==> src/rtl/fifo_sync_flex.sv <==
// Single-clock FIFO on a registered-read dual-port RAM with occupancy count, sticky
// error flags and an optional first-word-fall-through output stage.
module fifo_sync_flex #(
  parameter int WIDTH     = 8,
  parameter int DEPTH     = 256,
  parameter int MAKE_FWFT = 0
) (
  input  logic                     i_Rst_L,
  input  logic                     i_Clk,
  input  logic                     i_Wr_DV,
  input  logic [WIDTH-1:0]         i_Wr_Data,
  input  logic [$clog2(DEPTH)-1:0] i_AF_Level,
  output logic                     o_AF_Flag,
  output logic                     o_Full,
  input  logic                     i_Rd_En,
  output logic [WIDTH-1:0]         o_Rd_Data,
  output logic                     o_Rd_DV,
  input  logic [$clog2(DEPTH)-1:0] i_AE_Level,
  output logic                     o_AE_Flag,
  output logic                     o_Empty,
  output logic [$clog2(DEPTH):0]   o_Count,
  input  logic                     i_Clr_Err,
  output logic                     o_Overflow,
  output logic                     o_Underflow
);

  localparam int AW = $clog2(DEPTH);
  localparam int CW = AW + 1;

  logic [WIDTH-1:0] mem [DEPTH];
  logic [AW-1:0]    wr_ptr;
  logic             wr_ok;
  logic             rd_ok;
  logic [CW-1:0]    count_next;

  // No pass-through: acceptance looks only at the registered full/empty state.
  assign wr_ok = i_Wr_DV & ~o_Full;
  assign rd_ok = i_Rd_En & ~o_Empty;

  always_comb begin
    // NOTE: every always_comb output gets a default first so no latch is inferred.
    count_next = o_Count;
    if (wr_ok && !rd_ok)      count_next = o_Count + CW'(1);
    else if (rd_ok && !wr_ok) count_next = o_Count - CW'(1);
  end

  // NOTE: state registers use non-blocking assignments so every flop samples pre-edge values.
  always_ff @(posedge i_Clk or negedge i_Rst_L) begin
    if (!i_Rst_L) begin
      o_Count     <= '0;
      o_Full      <= 1'b0;
      o_AF_Flag   <= 1'b0;
      o_AE_Flag   <= 1'b1;
      wr_ptr      <= '0;
      o_Overflow  <= 1'b0;
      o_Underflow <= 1'b0;
    end else begin
      o_Count     <= count_next;
      o_Full      <= (count_next == CW'(DEPTH));
      o_AF_Flag   <= ((CW'(DEPTH) - count_next) < {1'b0, i_AF_Level});
      o_AE_Flag   <= (count_next <= {1'b0, i_AE_Level});
      if (wr_ok) wr_ptr <= wr_ptr + AW'(1);
      o_Overflow  <= (i_Wr_DV & o_Full)  | (o_Overflow  & ~i_Clr_Err);
      o_Underflow <= (i_Rd_En & o_Empty) | (o_Underflow & ~i_Clr_Err);
    end
  end

  // NOTE: the RAM array has no reset so it maps onto block RAM; stale contents are never exposed.
  always_ff @(posedge i_Clk) begin
    if (wr_ok) mem[wr_ptr] <= i_Wr_Data;
  end

  if (MAKE_FWFT == 0) begin : g_std
    logic [AW-1:0] rd_ptr;

    always_ff @(posedge i_Clk or negedge i_Rst_L) begin
      if (!i_Rst_L) begin
        rd_ptr    <= '0;
        o_Rd_Data <= '0;
        o_Rd_DV   <= 1'b0;
        o_Empty   <= 1'b1;
      end else begin
        o_Empty <= (count_next == '0);
        o_Rd_DV <= rd_ok;
        if (rd_ok) begin
          o_Rd_Data <= mem[rd_ptr];
          rd_ptr    <= rd_ptr + AW'(1);
        end
      end
    end
  end else begin : g_fwft
    // o_Rd_Data is the head slot; skid holds the second word; ram_q is a read in flight.
    logic [AW-1:0]    rd_ptr;
    logic [WIDTH-1:0] ram_q;
    logic [WIDTH-1:0] skid;
    logic [WIDTH-1:0] head_n;
    logic [WIDTH-1:0] skid_n;
    logic [1:0]       stage_cnt;
    logic [1:0]       stage_n;
    logic             pend;
    logic             issue;
    logic [CW-1:0]    ram_words;

    assign ram_words = o_Count - CW'(stage_cnt) - CW'(pend);

    always_comb begin
      head_n  = o_Rd_Data;
      skid_n  = skid;
      stage_n = stage_cnt;
      if (rd_ok) begin
        stage_n = stage_cnt - 2'd1;
        if (stage_cnt == 2'd2) head_n = skid;
      end
      if (pend) begin
        if (stage_n == 2'd0) head_n = ram_q;
        else                 skid_n = ram_q;
        stage_n = stage_n + 2'd1;
      end
      // Prefetch only when the landing word is guaranteed a free slot next edge.
      issue = (ram_words != '0) && (stage_n <= 2'd1);
    end

    always_ff @(posedge i_Clk) begin
      if (issue) ram_q <= mem[rd_ptr];
    end

    always_ff @(posedge i_Clk or negedge i_Rst_L) begin
      if (!i_Rst_L) begin
        rd_ptr    <= '0;
        skid      <= '0;
        stage_cnt <= 2'd0;
        pend      <= 1'b0;
        o_Rd_Data <= '0;
        o_Rd_DV   <= 1'b0;
        o_Empty   <= 1'b1;
      end else begin
        o_Rd_Data <= head_n;
        skid      <= skid_n;
        stage_cnt <= stage_n;
        pend      <= issue;
        if (issue) rd_ptr <= rd_ptr + AW'(1);
        o_Empty   <= (stage_n == 2'd0);
        o_Rd_DV   <= (stage_n != 2'd0);
      end
    end
  end

endmodule

==> config.mk <==
export PLATFORM = ihp-sg13g2
export DESIGN_NAME = fifo_sync_flex
export DESIGN_NICKNAME = d
export VERILOG_FILES = /design/src/rtl/fifo_sync_flex.sv
export SDC_FILE = /design/constraint.sdc
export NUM_CORES = 2
export LEC_CHECK = 0
export BUFFER_PORTS_ARGS = -buffer_cell sg13g2_buf_2
export CAP_MARGIN = 25
export CORE_ASPECT_RATIO = 1.2
export CORE_UTILIZATION = 42
export CTS_CLUSTER_SIZE = 7
export DETAILED_ROUTE_END_ITERATION = 7
export PLACE_DENSITY = 0.58
export RECOVER_POWER = 25
export SLEW_MARGIN = 25
export SYNTH_ARGS = -nofsm -noshare
export SYNTH_HDL_FRONTEND = slang
export SYNTH_SLANG_ARGS = --single-unit
==> constraint.sdc <==
create_clock -name i_Clk -period 3.75 [get_ports i_Clk]
set_input_delay 0.375 -clock i_Clk [delete_from_list [all_inputs] [get_ports i_Clk]]
set_output_delay 0.375 -clock i_Clk [all_outputs]
set_load 0.01 [all_outputs]
; ---- Word-level counts from Yosys, hierarchy flattened
; Memory sizes are Yosys's and may differ from the RTL's. A register that Yosys moved wholly into a read port is not among the register bits.
; Cells that the tools add are included.
[word_totals]
register_bits = 32
ramBits = 2048
in_bits = 29
output_inout_bits = 24
elab_cells = 40
n_memories = 1
[classes]
addsub = 5
n_lt_le_gt_ge = 2
n_eq_ne = 1
muxes = 4
bitwise = 11
n_reduce_logical = 6
[memory_table]
columns = memory, depth, word_bits, rd, rd_ports_with_merged_regs, wr, line
row1 = mem, 256, 8, 1, 1, 1, 30  ; logic [WIDTH-1:0] mem [DEPTH];
[ops]
columns = operator, n
row1 = 9-bit two-way mux, 2
row2 = 8-bit by 1-bit adder with 8-bit output (second input constant), 2
row3 = 9-bit by 1-bit adder with 9-bit output (second input constant), 1
row4 = 9-bit == test (second input constant), 1
row5 = 9-bit by 8-bit less-or-equal comparator with 1-bit output, 1
row6 = 9-bit logical NOT, 1
row7 = 9-bit by 8-bit < comparator with 1-bit output, 1
row8 = 9-bit by 1-bit subtractor with 9-bit output (second input constant), 1
row9 = 9-bit subtractor (first input constant), 1
row10 = 1-bit AND, 6
row11 = 1-bit logical NOT, 3
row12 = 1-bit NOT, 3
row13 = 1-bit logical AND, 2
row14 = 1-bit two-way mux, 2
row15 = 1-bit OR, 2

; ---- Longest topological paths before layout
[depth]
ltp_word = 8
ltp_mapped = 15
mapped_depth_nobuf = 11

; ---- Worst setup path after synthesis
; OpenSTA, ideal clock, no wires.
[synth_path]
path_type = in2reg
from = input port i_Wr_DV
to = register o_AF_Flag
setup_time_ps = 119
arrival_ps = 1889
required_ps = 3631
slack_ps = 1742
cell_stages = 14
path_buffers = 3
cell_sequence = buf_8 > nor2b_2 > buf_8 > and4_1 > buf_8 > and3_2 > mux2_1 > xnor2_1 > inv_4 > or3_1 > a221oi_1 > nand2b_1 > a22oi_1 > or2_1
[synth_between]
elab_chain_len = 7
elab_cells_between_ends = 8
cone_classes = 1 x add/sub / 1 x order compare / 2 x mux / 1 x bitwise / 3 x reduce/logical
[synth_rtl]
columns = element, line
row1 = from (decl), 10  ; input logic i_Wr_DV,
row2 = 1-bit AND (*), 37  ; assign wr_ok = i_Wr_DV & ~o_Full;
row3 = 1-bit logical NOT, 44  ; else if (rd_ok && !wr_ok) count_next = o_Count - CW'(1);
row4 = 1-bit logical AND, 44
row5 = 9-bit two-way mux, 44
row6 = 9-bit two-way mux (*), 43  ; if (wr_ok && !rd_ok) count_next = o_Count + CW'(1);
row7 = net count_next[7], 34  ; logic [CW-1:0] count_next;
row8 = 9-bit subtractor (*), 60  ; o_AF_Flag <= ((CW'(DEPTH) - count_next) < {1'b0, i_AF_Level});
row9 = 9-bit by 8-bit < comparator with 1-bit output (*), 60
row10 = to (signal assigned), 60
row11 = to (decl), 13  ; output logic o_AF_Flag,
; Mark *: on every way through the listed nets, which the timed path passes. The rest lies on a longest branch.
; A chain may end at the register's enable or synchronous reset.

==> impl_metrics.ini <==
[logic_synthesis]
ys_seq_area_share_pct = 58.16
synthesis.instances = 6118
ys_seq_elements = 2088
synth.area.top_cells = dfrbpq_1, mux2_1, mux4_1, buf_1, nand2_1
synth_top_area_share_pct = 58.16
yosysUniqueCellTypes = 35
synth_area_um2 = 175900
ys_warn_count = 1
postSynthAreaPerCell_um2 = 28.75
synth_area_leader_cell = dfrbpq_1

[power]
p_switching_w = 0.01457
comb_power_share_pct = 21.8
swShare_pct = 19.69
p_int_w = 0.05939
p_per_area_nw_per_um2 = 354.4
seq_power_share_pct = 47.7
leakagePower_nw = 14540
clkPwrFrac_pct = 30.6
ir_drop_v = 0.009702

[run_status]
outcome = completed

[worst_setup_path]
cp_max_fo = 8
path_class = reg2reg
rr_worst_depth = 9
start_kind = flop
worstSetupEndpoint = o_Rd_Data[7]$_DFFE_PN0P_
r2r-end = o_Rd_Data[7]$_DFFE_PN0P_
crit_start = g_std.rd_ptr[0]$_DFFE_PN0P_
reg2reg_slack_ns = 0.71
r2r-start = g_std.rd_ptr[0]$_DFFE_PN0P_
arrival_ns = 3.37
crit_required_ns = 4.08
critPathCaptureType = flop

[die]
start_util_pct = 42.14
rows = 187
die_x_um = 625.7
core_area_um2 = 417300
ios = 53
die-area_um2 = 465500
n_tap_cell = 0
die_h_um = 743.9

[cells_and_area]
fillers = 21540
synthToLayoutAreaGrowth_pct = 18.67
layout.nets = 8570
multi_input_area_um2 = 67410
mostFrequentLayoutCells = dfrbpq_1, mux2_1, tiehi, mux4_1, buf_1
final_common_cell = dfrbpq_1
final_util_pct = 50.01
final_cells = 8563
drive_above_1_share_pct = 6.471
regArea_um2 = 102300
final_area_um2 = 208700

[clock_tree]
cts_tree = built
max-clock-path-buffers = 4
cts_buffers = 372
path_clk_slew_ns = 0.02
cts-root-buf = buf_16
clk_latency_ns = 0.45
cts_resized = 0
cts.sinks = 2088
htreeDepth = 6

[sta]
drv_fanout = 0
rsz0062_at_grt = false
final_hold_viol_count = 0
maxSlewViolCount = 0
skew_ns = 0.01746
max_slew_margin_pct = 61.99
setup_viol = 0
tightest_slew_ns = 0.9531
setup_slack_ns = 0.7075
fin_tns_setup_ns = 0
fin_crit_sh_pct = 81.13
period_needed_ns = 3.042
max_freq_ghz = 0.3287

[global_routing]
grt_pass1_wl_um = 524100
antenna_found_initial = 13
track_usage_pct = 9.972
grt_pass1_vias = 59530
grt_max_degree = 9
overflow = 0

[drt]
route.antenna.remaining_nets = 0
drt-total-wl_um = 369400
vias = 53590
drtIter0Drc = 2414
wire_per_inst_um = 43.13
dr.pass1.iters = 5
drc = 0
vias_per_cell = 6.258

[run]
maxCapViolations = 0

[placement]
gp_congestion = 0.4486
post-dp-hpwl_um = 274500
dpl_cell_area_um2 = 190900
dp_slack_ns = 0.7703
portBuffers = 52
dp.cells = 8163

[worst_hold_path]
hold_path.class = in2reg
-- logic make-up after synthesis --
logic type,after synthesis,share of synthesized area [%]
AOI/OAI and AO/OA,46,0.2639
buffers and inverters,797,3.502
DFF,2088,58.16
and+or+nand+nor,423,1.904
xor gates and xnor gates,26,0.2146
other,1,0.004126
muxes,2737,35.95
-- sequential cells by signal, summed over array words and instances (netlist names) --
signal	cells
o_Underflow	1
o_AE_Flag	1
o_Overflow	1
o_Rd_DV	1
o_Full	1
g_std.rd_ptr	8
wr_ptr	8
o_Rd_Data	8
o_AF_Flag	1
o_Empty	1
o_Count	9
mem	2048
-- what timing repair did --
item | 4_1_cts | 5_1_grt
hold buffers | 4 | 0
setup buffers | 0 | 0
endpoints found under the hold margin | 2 | 0
-- per-stage QoR --
stage / power, W / hold slack, ns
3_5_place_dp: 0.05173 / 0.2779
6_report: 0.07397 / 0.2012
3_3_place_gp: 0.05162 / 0.2709
4_1_cts: 0.07426 / 0.01550
2_1_floorplan: 0.04777 / 0.2605
5_1_grt: 0.07593 / 0.05921
-- worst max-delay path, cell delays in order (launching register included) --
cell and delay, ns:
dfrbpq_1 0.62, buf_1 0.34, buf_1 0.36, buf_2 0.31
buf_2 0.25, mux4_1 0.32, mux4_1 0.21, mux4_1 0.20
mux4_1 0.19, mux2_1 0.12
-- worst min path at each step --
| stage | cells past startpoint | endpoint | start |
|---|---|---|---|
| after CTS | 4 | o_AE_Flag$_DFF_PN1_ | i_AE_Level[7] |
| after detailed placement | 1 | g_std.rd_ptr[2]$_DFFE_PN0P_ | g_std.rd_ptr[2]$_DFFE_PN0P_ |
| after floorplan | 1 | g_std.rd_ptr[2]$_DFFE_PN0P_ | g_std.rd_ptr[2]$_DFFE_PN0P_ |
| after global placement | 1 | g_std.rd_ptr[2]$_DFFE_PN0P_ | g_std.rd_ptr[2]$_DFFE_PN0P_ |
| after global routing | 4 | o_AE_Flag$_DFF_PN1_ | i_AE_Level[7] |
| final | 4 | o_AE_Flag$_DFF_PN1_ | i_AE_Level[7] |
-- cell type report --
cell class	count	area share, %
antenna	2	0.005216
clock buffer	394	8.563
inverter	21	0.05737
multi-input combinational	3232	32.30
sequential	2088	49.01
tie	2048	7.121
timing repair buffer	778	2.950
-- synthesized netlist by cell type, drive strengths merged --
| cell type | n |
|---|---|
| a21o | 4 |
| a21oi | 12 |
| a221oi | 3 |
| a22oi | 9 |
| and2 | 22 |
| and3 | 2 |
| and4 | 1 |
| buf | 776 |
| dfrbpq | 2088 |
| inv | 21 |
| mux2 | 2057 |
| mux4 | 680 |
| nand2 | 230 |
| nand2b | 15 |
| nand3 | 13 |
| nand3b | 4 |
| nand4 | 3 |
| nor2 | 77 |
| nor2b | 13 |
| nor3 | 28 |
| nor4 | 3 |
| o21ai | 18 |
| or2 | 8 |
| or3 | 3 |
| or4 | 1 |
| tiehi | 1 |
| xnor2 | 16 |
| xor2 | 10 |
-- power by group through the flow --
stage	Clock, W	Sequential [W]	Combinational, W
2_1_floorplan	0	0.0350	0.0128
3_3_place_gp	0	0.0354	0.0162
5_1_grt	0.0235	0.0355	0.0169
6_report	0.0226	0.0353	0.0161
3_5_place_dp	0	0.0355	0.0162
4_1_cts	0.0227	0.0353	0.0163
-- per-layer routing --
layer	part of all wire, %	track usage, %	wire (um)
Metal5	0.011	0	40
Metal4	1.4	0.1523	5000
Metal3	46	16.80	170200
Metal2	53	23.41	194100
Power figures use the tool's default switching activity.
